File: src/rtl/interrupt_sequencer.sv
// rtl/interrupt_sequencer.sv - external interrupt entry: drain, state push, vector fetch, PC redirect
module interrupt_sequencer #(
  parameter int DRAIN_CYCLES = 3,
  parameter int ADDR_W       = 20,
  parameter int VECTOR_ADDR  = 0
) (
  input  logic              clk,
  input  logic              rst,
  input  logic              start,
  input  logic              interrupt,
  input  logic [31:0]       resume_pc,
  input  logic [2:0]        flags,
  input  logic              rti_done,
  output logic              stall,
  output logic              flush,
  output logic              push_valid,
  output logic [15:0]       push_data,
  input  logic              push_ready,
  output logic              mem_rd_req,
  output logic [ADDR_W-1:0] mem_rd_addr,
  input  logic              mem_rd_valid,
  input  logic [15:0]       mem_rd_data,
  output logic              pc_load,
  output logic [31:0]       pc_load_value,
  output logic              in_isr
);

  localparam int CNT_W = (DRAIN_CYCLES > 1) ? $clog2(DRAIN_CYCLES) : 1;

  typedef enum logic [2:0] {
    S_IDLE,
    S_DRAIN,
    S_PUSH_HI,
    S_PUSH_LO,
    S_PUSH_FLG,
    S_VEC_HI,
    S_VEC_LO,
    S_JUMP
  } state_t;

  state_t             state_q, state_d;
  logic               int_q, int_d;
  logic               pending_q, pending_d;
  logic               in_isr_q, in_isr_d;
  logic [CNT_W-1:0]   cnt_q, cnt_d;
  logic [31:0]        saved_pc_q, saved_pc_d;
  logic [2:0]         saved_flg_q, saved_flg_d;
  logic [31:0]        vec_q, vec_d;
  logic               int_edge;

  // Next-state, bookkeeping registers and all outputs decoded from the current state.
  always_comb begin
    state_d       = state_q;
    int_d         = interrupt;
    pending_d     = pending_q;
    in_isr_d      = in_isr_q;
    cnt_d         = cnt_q;
    saved_pc_d    = saved_pc_q;
    saved_flg_d   = saved_flg_q;
    vec_d         = vec_q;
    stall         = 1'b0;
    flush         = 1'b0;
    push_valid    = 1'b0;
    push_data     = 16'h0000;
    mem_rd_req    = 1'b0;
    mem_rd_addr   = '0;
    pc_load       = 1'b0;
    pc_load_value = 32'h0000_0000;

    int_edge = interrupt & ~int_q & start;

    // Return from the handler re-opens the door for the next service.
    if (rti_done) begin
      in_isr_d = 1'b0;
    end

    case (state_q)
      S_IDLE: begin
        if (pending_q && !in_isr_q && start) begin
          state_d     = S_DRAIN;
          pending_d   = 1'b0;
          saved_pc_d  = resume_pc;
          saved_flg_d = flags;
          cnt_d       = CNT_W'(DRAIN_CYCLES - 1);
        end
      end
      S_DRAIN: begin
        stall = 1'b1;
        if (cnt_q == '0) begin
          state_d = S_PUSH_HI;
        end else begin
          cnt_d = cnt_q - 1'b1;
        end
      end
      S_PUSH_HI: begin
        stall      = 1'b1;
        push_valid = 1'b1;
        push_data  = saved_pc_q[31:16];
        if (push_ready) state_d = S_PUSH_LO;
      end
      S_PUSH_LO: begin
        stall      = 1'b1;
        push_valid = 1'b1;
        push_data  = saved_pc_q[15:0];
        if (push_ready) state_d = S_PUSH_FLG;
      end
      S_PUSH_FLG: begin
        stall      = 1'b1;
        push_valid = 1'b1;
        push_data  = {13'b0, saved_flg_q};
        if (push_ready) state_d = S_VEC_HI;
      end
      S_VEC_HI: begin
        stall       = 1'b1;
        mem_rd_req  = 1'b1;
        mem_rd_addr = ADDR_W'(VECTOR_ADDR);
        if (mem_rd_valid) begin
          vec_d[31:16] = mem_rd_data;
          state_d      = S_VEC_LO;
        end
      end
      S_VEC_LO: begin
        stall       = 1'b1;
        mem_rd_req  = 1'b1;
        mem_rd_addr = ADDR_W'(VECTOR_ADDR + 1);
        if (mem_rd_valid) begin
          vec_d[15:0] = mem_rd_data;
          state_d     = S_JUMP;
        end
      end
      S_JUMP: begin
        stall         = 1'b1;
        flush         = 1'b1;
        pc_load       = 1'b1;
        pc_load_value = vec_q;
        in_isr_d      = 1'b1;
        state_d       = S_IDLE;
      end
      default: begin
        state_d = S_IDLE;
      end
    endcase

    // A new edge wins over the clear on DRAIN entry so it is never lost.
    if (int_edge) begin
      pending_d = 1'b1;
    end
  end

  assign in_isr = in_isr_q;

  // State and bookkeeping registers with synchronous reset.
  always_ff @(posedge clk) begin
    if (rst) begin
      state_q     <= S_IDLE;
      int_q       <= 1'b0;
      pending_q   <= 1'b0;
      in_isr_q    <= 1'b0;
      cnt_q       <= '0;
      saved_pc_q  <= 32'h0000_0000;
      saved_flg_q <= 3'b000;
      vec_q       <= 32'h0000_0000;
    end else begin
      state_q     <= state_d;
      int_q       <= int_d;
      pending_q   <= pending_d;
      in_isr_q    <= in_isr_d;
      cnt_q       <= cnt_d;
      saved_pc_q  <= saved_pc_d;
      saved_flg_q <= saved_flg_d;
      vec_q       <= vec_d;
    end
  end

endmodule

File: config.mk
export PLATFORM = asap7
export DESIGN_NAME = interrupt_sequencer
export DESIGN_NICKNAME = d
export VERILOG_FILES = /design/src/rtl/interrupt_sequencer.sv
export SDC_FILE = /design/constraint.sdc
export NUM_CORES = 1
export LEC_CHECK = 0
export ABC_AREA = 1
export BUFFER_PORTS_ARGS = -buffer_cell BUFx2_ASAP7_75t_R
export CAP_MARGIN = 20
export CELL_PAD_IN_SITES_DETAIL_PLACEMENT = 0
export CELL_PAD_IN_SITES_GLOBAL_PLACEMENT = 1
export CORE_MARGIN = 1
export CORE_UTILIZATION = 30
export CORNER = TC
export DETAILED_ROUTE_END_ITERATION = 10
export PLACE_DENSITY = 0.66
export REMOVE_ABC_BUFFERS = 1
export SYNTH_ARGS = -nofsm -noshare
export SYNTH_HDL_FRONTEND = slang
export SYNTH_SLANG_ARGS = --single-unit
File: constraint.sdc
# times in ps, capacitances in fF
create_clock -name clk -period 300 [get_ports clk]
set_input_delay 30 -clock clk [delete_from_list [all_inputs] [get_ports clk]]
set_output_delay 30 -clock clk [all_outputs]
set_load 1 [all_outputs]
### Yosys cells after proc, flatten, opt, wreduce, memory -nomap -nowiden

Index checks and enable logic that the tools add are counted.

| word-level totals | value |
|---|---|
| bits in registers | 75 |
| logic and storage cells | 69 |
| output and inout port bits | 74 |

| cells by class | value |
|---|---|
| bitwise gates (word level) | 3 |
| mux-type cells | 23 |
| $add $sub $neg | 1 |
| reduce and logical (&&, ||, !) cells | 18 |
| equality and inequality tests | 15 |

Operators with widths:

| kind | count |
|---|---|
| $pmux W16 S3 | 1 |
| $mux W32 | 1 |
| $pmux W3 S8 | 1 |
| $mux W3 | 7 |
| $ne A2 B2 Y1 const B | 8 |
| $eq A3 B3 Y1 const B | 4 |
| $mux W1 | 10 |
| $reduce_and A2 Y1 | 4 |
| $reduce_bool A2 Y1 | 4 |
| $reduce_and A7 Y1 | 1 |
| $reduce_or A7 Y1 | 1 |
| $eq A3 B2 Y1 const B | 2 |
| $mux W2 | 2 |
| $pmux W2 S2 | 1 |
| $eq A3 B1 Y1 const B | 1 |
| $logic_not A3 Y1 | 1 |
| $reduce_and A3 Y1 | 1 |
| $reduce_or A3 Y1 | 1 |
| $and A1 B1 Y1 | 2 |
| $logic_and A1 B1 Y1 | 2 |
| $logic_not A2 Y1 | 1 |
| $reduce_or A2 Y1 | 1 |
| $sub A2 B1 Y2 const B | 1 |
| $logic_not A1 Y1 | 1 |
| $not A1 Y1 | 1 |

### Depth between registers and ports, before layout

Gate-level depths: netlist of run 1.

| depth | value |
|---|---|
| depth in word-level cells | 6 |
| depth in mapped cells | 8 |

### Worst setup path after synthesis of run 1

Ideal clock, no wire load.

| timing | value |
|---|---|
| path kind | flip-flop to flip-flop |
| start point | register state_q[2] |
| end point | register vec_q[0] |
| setup slack | 66.3 ps |
| period minus slack after synthesis | 233.7 ps |
| buffers on the path | 2 |
| arrival | 213.5 ps |
| cell stages (with the launch flop) | 6 |
| setup time | 20.1 ps |
| required time | 279.9 ps |
| cell sequence | DFFHQNx1 -> INVx2 -> BUFx3 -> AND3x4 -> BUFx2 -> OA211x2 |

| between the ends | value |
|---|---|
| longest elaborated chain between the ends | 2 |

RTL lines:

| element | line | RTL |
|---|---|---|
| from (decl) | 41 | `state_t state_q, state_d;` |
| from (signal assigned) | 164 | `state_q <= state_d;` |
| $eq A3 B3 Y1 | 77 | `case (state_q)` |
| $reduce_and A2 Y1 (no line) | -- |  |
| to (signal assigned) | 171 | `vec_q <= vec_d;` |
| to (decl) | 48 | `logic [31:0] vec_q, vec_d;` |

No other way between the ends.
A chain may end at the register's enable or synchronous reset.

### Worst setup path after layout of run 1

| timing | value |
|---|---|
| start point | register state_q[0] |
| end point | output port pc_load |

| between the ends | value |
|---|---|
| longest elaborated chain between the ends | 2 |

RTL lines:

| element | line | RTL |
|---|---|---|
| $eq A3 B3 Y1 | 77 |  |
| $mux W1 | 77 |  |
| to (decl) | 23 | `output logic pc_load,` |

No other way between the ends.

==> impl_summary.md, run 1 <==
Status
The flow ran to the end, and the final reports show no timing, DRC or antenna violations.

Critical path
The kind of capture point of the worst setup path is an output port. For flop-to-flop paths, the worst setup slack is 20 ps. For the worst setup path, the data required time is 270 ps. The top fanout value on the critical path is 35. For the worst setup path, the data arrival time is 266 ps. The element type at the critical path start is a flop.

The type of the setup path with the least slack is flop to output port.

Floorplanning
The width of the chip is 15.65 um. The number of top-level pins is 132. Measured along the y axis, the die boundary spans 15.65 um. The core outline area is 183.7 um^2. The area of the die is 245.0 um^2.

The starting density of the core is 0.3044. The number of core rows is 50.

Cells and area
Leaving out fill and tap cells, the most frequent cell in the layout is BUFx2. The number of antenna diodes in the final layout is 0. In the layout the commonest cells are BUFx2, INVx1, DFFHQNx1. The utilization after layout is 0.3856.

Of the cells placed in the final design, the portion with a size suffix greater than 1 is 0.4613. The final layout contains 673 nets. The area growth from synthesis to final layout is 26.68%.

Power
Across the VDD grid, the largest voltage drop is 0.002614 V. The power per cell area is 10,660 nW/um^2. The total power is 0.7553 mW. The leakage power is 71.09 nW.

STA
The hold violation total from the final report is 0. For the final database, setup skew stands at 4.810 ps. At the pin with the least slew margin, the transition time is 84.10 ps.

Setup repair after global routing could not meet its margin everywhere. The count of pins over their slew limit is 0. Setup violations remaining at the end of the flow were counted as 0. Derived from the worst setup path, the maximum achievable clock frequency is 3375 MHz. The normalized max-slew margin is 0.7372.

The post-layout minimum cycle time is 296.3 ps. The final clock period utilization by the worst path is 0.9878.

Detailed routing
The detail-routed via count per cell is 6.258. The detailed-route via count is 4,506. In this run the remaining antenna-violating nets after routing total 0. The iteration-0 DRC count of the detailed router is 99. The average routed wire per standard cell is 1.914 um.

The final wirelength is 1.378 mm. The number of detailed-route iterations in the first pass is 4. The post-detailed-route DRC marker count is 0.

Logic synthesis
The cell area after technology mapping is 55.91 um^2. Synthesis produced a netlist whose cell count is 465. The flop and latch count out of synthesis is 75. The warning count from the yosys run is 1. The unique cell type count in the Yosys netlist is 28. Of the post-synthesis cell area, the dominant cell type holds 0.3911. The library cell with the largest summed area after synthesis is DFFHQNx1. The average cell area after synthesis is 0.1202 um^2. The main flop type after synthesis is DFFHQNx1.

Of the synthesized area, sequential elements account for 0.3911. Yosys attributes the largest share of cell area to DFFHQNx1, OA211x2, INVx1. The async set or reset register ratio after synthesis is 0.

Clocking
The maximum buffer depth of the clock tree is 2. Buffers inserted during clock tree synthesis total 9. For this design, the sink count on the clock tree is 75.

The clock insertion delay at the later pin of the skew report is 64 ps. The cell at the root of the clock tree is BUFx4. The H-tree was split into 3 levels. The clock transition at the registers of the reported paths is 25 ps. The TritonCTS clock tree is built.

Hold path
The type of the most critical hold path is input port to flop.

Global routing
The overall routing resource usage is 0.06811. Entering global routing, the biggest net connects 39 pins. The number of global-route vias before repair is 4,361. Summed over all layers, the global routing overflow is 0.

The first-pass GRT wire length is 2.129 mm.

Place
The number of buffers added on ports is 112. At the end of routability-driven placement, the weighted congestion stood at 0.5412. Detailed placement ended at an HPWL of 921.3 um.

Job
The number of max-capacitance violations reported is 0.
-- metal layers --
metal / global-route usage / vias to the layer above / routed length (um)
M1: - / 1805 / -
M7: 0 / - / 0
M3: 0.1240 / 270 / 606
M2: 0.1568 / 2364 / 564
M5: 0.02611 / 2 / 65
M4: 0.02753 / 65 / 142
M6: 0 / 0 / 0
-- power by group --
part | switching (mW) | total [mW] | leakage (nW) | internal (mW)
combinational | 0.123 | 0.224 | 52.4 | 0.100
clock | 0.101 | 0.205 | 2.17 | 0.103
sequential | 0.00671 | 0.327 | 16.6 | 0.320
total | 0.232 | 0.755 | 71.1 | 0.524
-- timing repair --
action                                 CTS  global route
cloned                                   1             1
hold buffers                            39             1
pin swaps                                0             1
setup buffers                            5             5
setup endpoints to repair               51            50
endpoints found under the hold margin   40             1
gates resized for setup                  3            15
-- through the flow --
step           instance area [um^2]  std cells  hold slack (ps)  TNS, ps  setup slack, ps
6_report                      70.83        720            9.484        0            3.674
5_1_grt                       70.83        720            3.890   -67.16           -5.664
4_1_cts                       69.79        713           0.2261        0           0.9373
3_5_place_dp                  64.56        652            52.55        0            37.61
3_3_place_gp                  64.56        652            51.20        0            40.89
2_1_floorplan                 52.04        427            24.71    -7006           -150.1
-- cell families after synthesis --
| kind of cell | Yosys count | synth area share |
|---|---|---|
| buf+inv | 147 | 0.1570 |
| compound gates | 126 | 0.2451 |
| simple gates | 115 | 0.2031 |
| flops | 75 | 0.3911 |
| xor+xnor | 1 | 0.002868 |
| other cells | 1 | 0.0007823 |
-- cells in the mapped netlist (all sizes together) (3+ instances only) --
cell	instances
NAND2	46
NAND3	6
INV	91
OA211	67
AOI21	3
AND3	40
AO32	13
NOR2	13
AO221	3
AND2	7
BUF	56
DFFHQN	75
AO21	36
-- worst paths after layout --
check / from / to / cells after the start
worst max-delay path: state_q[0] / pc_load / 5
worst min-delay path: rti_done / in_isr / 4
worst max register to register: state_q[1] / cnt_q[0] / 8
worst min register to register: vec_q[2] / vec_q[2] / 2
-- worst max-delay path, cell delays in order (launching register included) --
cell and delay, ps:
DFFHQNx1 65, BUFx6f 26, NOR2x2 13, BUFx10 30
AND2x2 34, BUFx2 21
-- final cells by class --
class,count,area (um^2)
Timing Repair Buffer,177,13.94
Tie cell,19,0.8311
Inverter,91,4.141
Clock buffer,16,1.779
Tap cell,100,2.916
Sequential cell,75,21.88
Fill cell,974,112.9
Multi-Input combinational cell,242,25.34
-- state kept, by name (all words and copies together), names as in the netlist --
name / cells
int_q: 1
state_q: 3
vec_q: 32
pending_q: 1
in_isr: 1
cnt_q: 2
saved_flg_q: 3
saved_pc_q: 32
(Power assumes the default switching activity.)
==> inputs of run 2 (changes only) <==
- SETUP_SLACK_MARGIN: default -> 50.0
==> run 2 against run 1 <==
Clock skew is 0.59 ps lower. Final area is 7.0% higher. Register-to-register slack better by 10 ps. Clock-buffer cell count stayed put. Cell count is 4.2% higher. Critical path type unchanged. Largest power group unchanged.
==> impl_summary.md, run 2 (synthesized netlist as in run 1, its figures left out) <==
Cells and area
The library cell used most frequently in the layout, excluding fill and tap cells, is BUFx2. In the layout the commonest cells are BUFx2, INVx1, DFFHQNx1. After routing the design area is 75.76 um^2. Measured on the finished design, the core utilization comes to 0.4124. The area growth from synthesis to final layout is 35.49%.

The share of cells above drive strength 1 is 0.4938. Summing all flip-flop and latch instances after layout gives 21.88 um^2. The largest registers in the layout are saved_pc_q: 32 flops, vec_q: 32 flops.

After filler insertion, the fill cell instance count of the layout stands at 988. The count of antenna diodes in the layout is 0. The combined area of the multi-input logic cells is 26.43 um^2. In the final design database the tool counted 703 nets.

Global routing
The routing usage on M4 is 0.02737. The largest net degree at the start of global routing is 36. The number of global-route vias before repair is 4,486. The first global-routing pass estimated 2.236 mm of wire.

The M3 track demand over resource in global routing is 0.1345. For this run, global-route usage on M2 was measured as 0.1642. The most crowded layer after global routing is M2.

Across every metal layer, demand over resource in global routing totals 0.07194. After global routing the overflow that remains totals 0.

STA
The final clock period utilization by the worst path is 0.9792. The achievable clock frequency is 3404 MHz. The hold violation total from the final report is 0. Setup violations remaining at the end of the flow were counted as 0. For the final database, setup skew stands at 4.221 ps. The pin slew with the least headroom to its limit is 74.29 ps. The worst-case setup margin in the final layout is 6.227 ps.

The count of pins over their slew limit came to 0. Setup repair after global routing could not meet its margin everywhere. The routed design could run at a clock period as short as 293.8 ps. The worst pin sits at a relative slew slack of 0.7678.

Floorplanning
The die covers 245.0 um^2. The width of the chip is 15.65 um. The number of top-level pins is 132. For this configuration, the core starts out at a cell density of 0.3044. The die span in y is 15.65 um.

The total area inside the core boundary comes to 183.7 um^2. After floorplanning, the core was divided into 50 placement rows.

Detailed routing
The post-route antenna net violation count is 0. For this run, design rule violations remaining after detail routing come to 0. In the final routing, the length of wire on M2 measures 631 um. The final wirelength is 1.517 mm. After detailed routing, the average wire length per cell comes to 2.023 um. The iteration-0 DRC count of the detailed router is 109. In the detailed route, the total length drawn on M3 is 669 um.

Detailed routing placed a total of 149 um of wire on M4. The detailed-route via count is 4,720. In the routed layout, each cell is associated on average with a via count of 6.293. The number of detailed-route iterations in the first pass is 4.

Place
Prior to clock tree synthesis, the placed netlist has a worst setup slack of 37.61 ps. The detailed-placement wirelength estimate is 921.3 um. The placer congestion estimate is 0.5412. During placement, the flow inserted port buffers numbering 112. The total cell area at the placement stage is 64.56 um^2.

Critical path
The type of the setup path with the least slack is flop to output port. The element type at the critical path start is a flop. Of all nets on the critical path, the largest fanout is 35.

The biggest cell delay along the critical path is 66 ps. The kind of cell adding the most delay to the critical path is buffers and inverters. The worst register-to-register path ends at saved_flg_q[1]. Walking the worst path, the cells encountered are BUFx3 -> NOR2x2 -> BUFx12f -> AND3x1 -> BUFx2.

The data arrival time of the worst path is 264 ps. The cell at the slowest stage of the critical path is DFFHQNx2. The critical path buffer and inverter count is 3. STA puts the critical path data required time at 270 ps.

The kind of capture point of the worst setup path is an output port. The worst register-to-register path begins at state_q[1]. The cell depth of the worst flop-to-flop path is 8. The worst register-to-register path has a setup slack of 30 ps.

Power
The sequential cell fraction of total power is 0.389. The total power is 0.8395 mW. The worst IR drop on VDD is 0.002690 V. The power per cell area is 11,080 nW/um^2.

In this run the static leakage power is 81.90 nW. Of the total power, the share spent switching nets is 0.3053. Of the total power, the clock network draws 0.245. Internal power comes to 0.5831 mW. The share of total power dissipated in combinational logic is 0.366.

The net load switching power is 0.2563 mW.

Clocking
The cell at the root of the clock tree is BUFx4. The longest clock path from root to sink contains 2 buffers. The clock transition at the registers of the reported paths is 24 ps.

The TritonCTS clock tree is built. The later pin in the worst-skew pair is clocked with a latency of 63 ps. CTS saw 75 sinks. The clock buffer count from CTS is 9. The level count of the clock H-tree is 3.

Hold path
In this run the most critical hold path is launched from rti_done. The instance count along the most critical hold path is 4. For hold timing, the worst endpoint is in_isr.

The min-delay analysis places its worst path in the category input port to flop.

Job
The number of max-capacitance violations reported is 0.

Status
The flow ran to the end, and the final reports show no timing, DRC or antenna violations.
==> run 2: cell count changes in the layout (fill, tap and decap cells not counted), sizes merged <==
cell / delta
AND3: +4
BUF: +26
==> run 2: through the flow <==
| stage | setup TNS (ps) | hold WS (ps) | cells |
|---|---|---|---|
| 3_5_place_dp | 0 | 52.55 | 652 |
| 2_1_floorplan | -7006 | 24.71 | 427 |
| 4_1_cts | 0 | 0.2261 | 732 |
| 6_report | 0 | 8.727 | 750 |
| 3_3_place_gp | 0 | 51.20 | 652 |
| 5_1_grt | -0.8745 | 3.891 | 750 |
==> run 2: worst max-delay path by stage <==
stage | startpoint | to | slack [ps] | cells after the start
after floorplan | state_q[2] | cnt_q[0] | -150 | 5
after global placement | state_q[1] | vec_q[24] | 41 | 5
after detailed placement | state_q[1] | vec_q[29] | 38 | 5
after CTS | state_q[0] | push_data[2] | 9 | 6
after global routing | state_q[1] | pc_load_value[13] | -0.7 | 5
final | state_q[1] | pc_load_value[13] | 6 | 5
==> run 2: per-layer routing <==
| metal | vias to the layer above | part of all wire |
|---|---|---|
| M7 | - | 0 |
| M6 | 0 | 0 |
| M5 | 2 | 0.044 |
| M4 | 66 | 0.098 |
| M3 | 297 | 0.44 |
| M2 | 2484 | 0.42 |
| M1 | 1871 | - |
==> run 2: worst register-to-register path: stages, from the launching register on <==
cell and delay (ps):
DFFHQNx2 66, BUFx3 26, BUFx3 23, NAND2x2 16, NOR2x2 21, NAND2x2 35, BUFx6f 32, NAND2x1 11
OA211x2 34
==> run 2: power groups by stage <==
stage	sequential, mW	combinational, mW	clock [mW]
6_report	0.326	0.307	0.206
5_1_grt	0.327	0.321	0.218
4_1_cts	0.326	0.263	0.208
3_5_place_dp	0.341	0.190	0
3_3_place_gp	0.341	0.188	0
2_1_floorplan	0.349	0.130	0
==> run 2: cell type report <==
type	instances	area share
multi-input cells	246	0.3489
clock buffers	16	0.02348
inverters	91	0.05543
repair buffers	203	0.2338
flip-flops and latches	75	0.2889
tie cells	19	0.01097
well taps	100	0.03849
==> run 2: timing repair <==
action,in CTS,in global routing
hold buffers,39,1
pin swaps,21,19
setup buffers,19,11
setup endpoints to repair,115,126
resized for setup,49,24
gates cloned,6,6
hold endpoints to repair,40,1
==> inputs of run 3 (changes only) <==
- ABC_CLOCK_PERIOD_IN_PS: default -> 300
- CORE_ASPECT_RATIO: default -> 2
==> run 3 against run 2 <==
Routed wire length grew 7.8%. Largest power group unchanged. Sequential power is essentially flat. Register-to-register slack gained 12 ps. Die area grew 1.3%. First-iteration DRC count shrank 28%. Largest cell class unchanged. Combinational power grew 4%. Clock skew shrank 0.44 ps. Global-route usage grew 0.40 points. Critical path depth grew 1.
==> impl_summary.md, run 3 (synthesized netlist as in run 1, its figures left out) <==
Status
The run finished with clean final reports.

Critical path
Counting buffers and inverters, the worst setup path is 6 cells deep. For this design, the slowest cell found on the critical path is DFFHQNx1. The element type at the critical path start is a flop. Data on the critical path is required at its endpoint by 270 ps.

Walking the worst path, the cells encountered are BUFx6f -> INVx5 -> OR3x2 -> NOR2x1 -> AO221x1 -> BUFx3. Of all nets on the critical path, the largest fanout is 5. On the worst path, the slowest cell contributes a delay of 61 ps. The number of cells on the worst reg-to-reg path is 11. The data arrival time of the worst path is 260 ps. The type of the setup path with the least slack is flop to output port. The worst setup path is captured at an output port. The critical path contains buffers and inverters numbering 3 combined. The kind of cell adding the most delay to the critical path is flip-flops.

Detailed routing
In this run the remaining antenna-violating nets after routing total 0. Summed over all layers, the routed wires come to 1.635 mm. The iteration-0 DRC count of the detailed router is 78.

After detailed routing, the average wire length per cell comes to 2.046 um. The routed layout has 4,830 vias. After detailed routing, the number of vias per cell comes to 6.045. The pre-antenna-repair detailed-routing pass consisted of 3 iterations. The post-detailed-route DRC marker count is 0.

Floorplanning
The die span in y is 21.31 um. The core outline area is 184.3 um^2. The area of the die is 248.3 um^2. For this configuration, the core starts out at a cell density of 0.3034. The width of the chip is 11.65 um. The number of core rows is 71.

The number of top-level pins is 132.

Global routing
The number of global-route vias before repair is 4,744. The overall routing resource usage is 0.07589. Entering global routing, the biggest net connects 48 pins.

Summed over all layers, the global routing overflow is 0. The first-pass GRT wire length is 2.357 mm.

Place
During placement, the flow inserted port buffers numbering 112. The HPWL after detailed placement is 1.008 mm. The placer congestion estimate is 0.5195.

STA
For the pin with the worst max-slew slack, the measured transition is 89.35 ps. The normalized max-slew margin is 0.7208. The final clock period utilization by the worst path is 0.9662. The achievable clock frequency is 3450 MHz. The post-layout minimum cycle time is 289.9 ps. Setup violations remaining at the end of the flow were counted as 0. The sum of negative setup slack is 0 ps. The worst clock skew is 3.783 ps.

The count of pins over their slew limit is 0. Setup repair after global routing could not meet its margin everywhere. The hold violation total from the final report is 0.

Power
The worst IR drop on VDD is 0.002864 V. Summed over all cells, the static leakage comes to 89.86 nW. In this run the power density over the cells is 10,510 nW/um^2. The design draws 0.8354 mW.

Clocking
The clock tree synthesis step divided the H-tree into 3 levels. The clock insertion delay at the later pin of the skew report is 63 ps. No sink is reached through more buffers than the 2 on the longest clock path. TritonCTS built the clock tree. The clock transition at the registers of the reported paths is 24 ps. In this run, CTS created clock tree buffers numbering 9.

The number of clock sinks seen by CTS is 75. The cell at the root of the clock tree is BUFx4.

Cells and area
Registers take 21.87 um^2. The combined area of the multi-input logic cells is 26.89 um^2. The repair_antennas step left the layout with diodes totalling 0. The number of nets in the final layout is 711. Leaving out fill and tap cells, the most frequent cells in the layout are BUFx2, INVx1, DFFHQNx1.

The leading cell type in the layout, fill and taps excluded is BUFx2. In the final layout, the share of cells above drive strength 1 is 0.4977. The largest registers in the layout are saved_pc_q: 32 flops, vec_q: 32 flops.

The final-layout fill cell count is 977. The area growth from synthesis to final layout is 42.11%.

Hold path
The worst hold path was traced through 4 stages. The worst hold path belongs to the class input port to flop.

Job
The number of max-capacitance violations reported is 0.
-- run 3: cell count changes in the layout (fill, tap and decap cells not counted), moves of 3 or more --
cell,delta
BUFx12f,+5
BUFx2,-40
BUFx3,+36
BUFx6f,+3
-- run 3: routing by layer --
metal | global-route usage | wire length [um]
M5 | 0.03420 | 82
M4 | 0.02356 | 117
M6 | 0 | 0
M7 | 0 | 0
M2 | 0.1347 | 527
M3 | 0.1731 | 908
-- run 3: area by class of cell --
class	count	area share
multi-input combinational	248	0.3383
sequential	75	0.2752
timing repair buffer	209	0.2516
inverter	91	0.05248
tap	142	0.05211
clock buffer	14	0.01890
tie	19	0.01046
clock inverter	1	0.0009174
-- run 3: what timing repair did --
item,4_1_cts,5_1_grt
cloned,12,7
pin swaps,8,28
hold buffers,39,1
endpoints found under the setup margin,111,109
endpoints found under the hold margin,40,1
setup buffers,26,7
resized for setup,89,52
-- run 3: path summary, 6_finish.rpt --
| path | to | from | slack, ps |
|---|---|---|---|
| worst min register to register | vec_q[0] | vec_q[0] | 76 |
| worst max-delay path | push_data[1] | state_q[0] | 10 |
| worst min-delay path | state_q[2] | rst | 8 |
| worst max register to register | state_q[0] | state_q[1] | 42 |
-- run 3: worst reg2reg max path, stage delays in order (launching register included) --
cell and delay, ps:
DFFHQNx1 61, BUFx6f 27, BUFx3 20, BUFx6f 15
BUFx3 18, NAND3x2 11, BUFx3 21, NOR2x1 12
NOR2x1 16, NAND2x1 19, OAI21x1 13, AOI21x1 12
-- run 3: per-stage QoR --
step / cells / util / area (um^2) / setup slack [ps] / hold WS, ps
after detailed placement: 692 / 0.3554 / 65.49 / 40.32 / 51.28
after global routing: 799 / 0.4312 / 79.46 / -3.472 / 4.543
after global placement: 692 / 0.3554 / 65.49 / 44.36 / 51.18
after floorplan: 427 / - / 52.04 / -150.1 / 24.71
final: 799 / 0.4312 / 79.46 / 10.15 / 8.171
after CTS: 784 / 0.4125 / 76.01 / 4.650 / 0.3231
-- run 3: where the power goes --
part	switching, mW	internal [mW]
Sequential	0.00638	0.320
Combinational	0.154	0.166
Clock	0.101	0.0877
Total	0.261	0.574
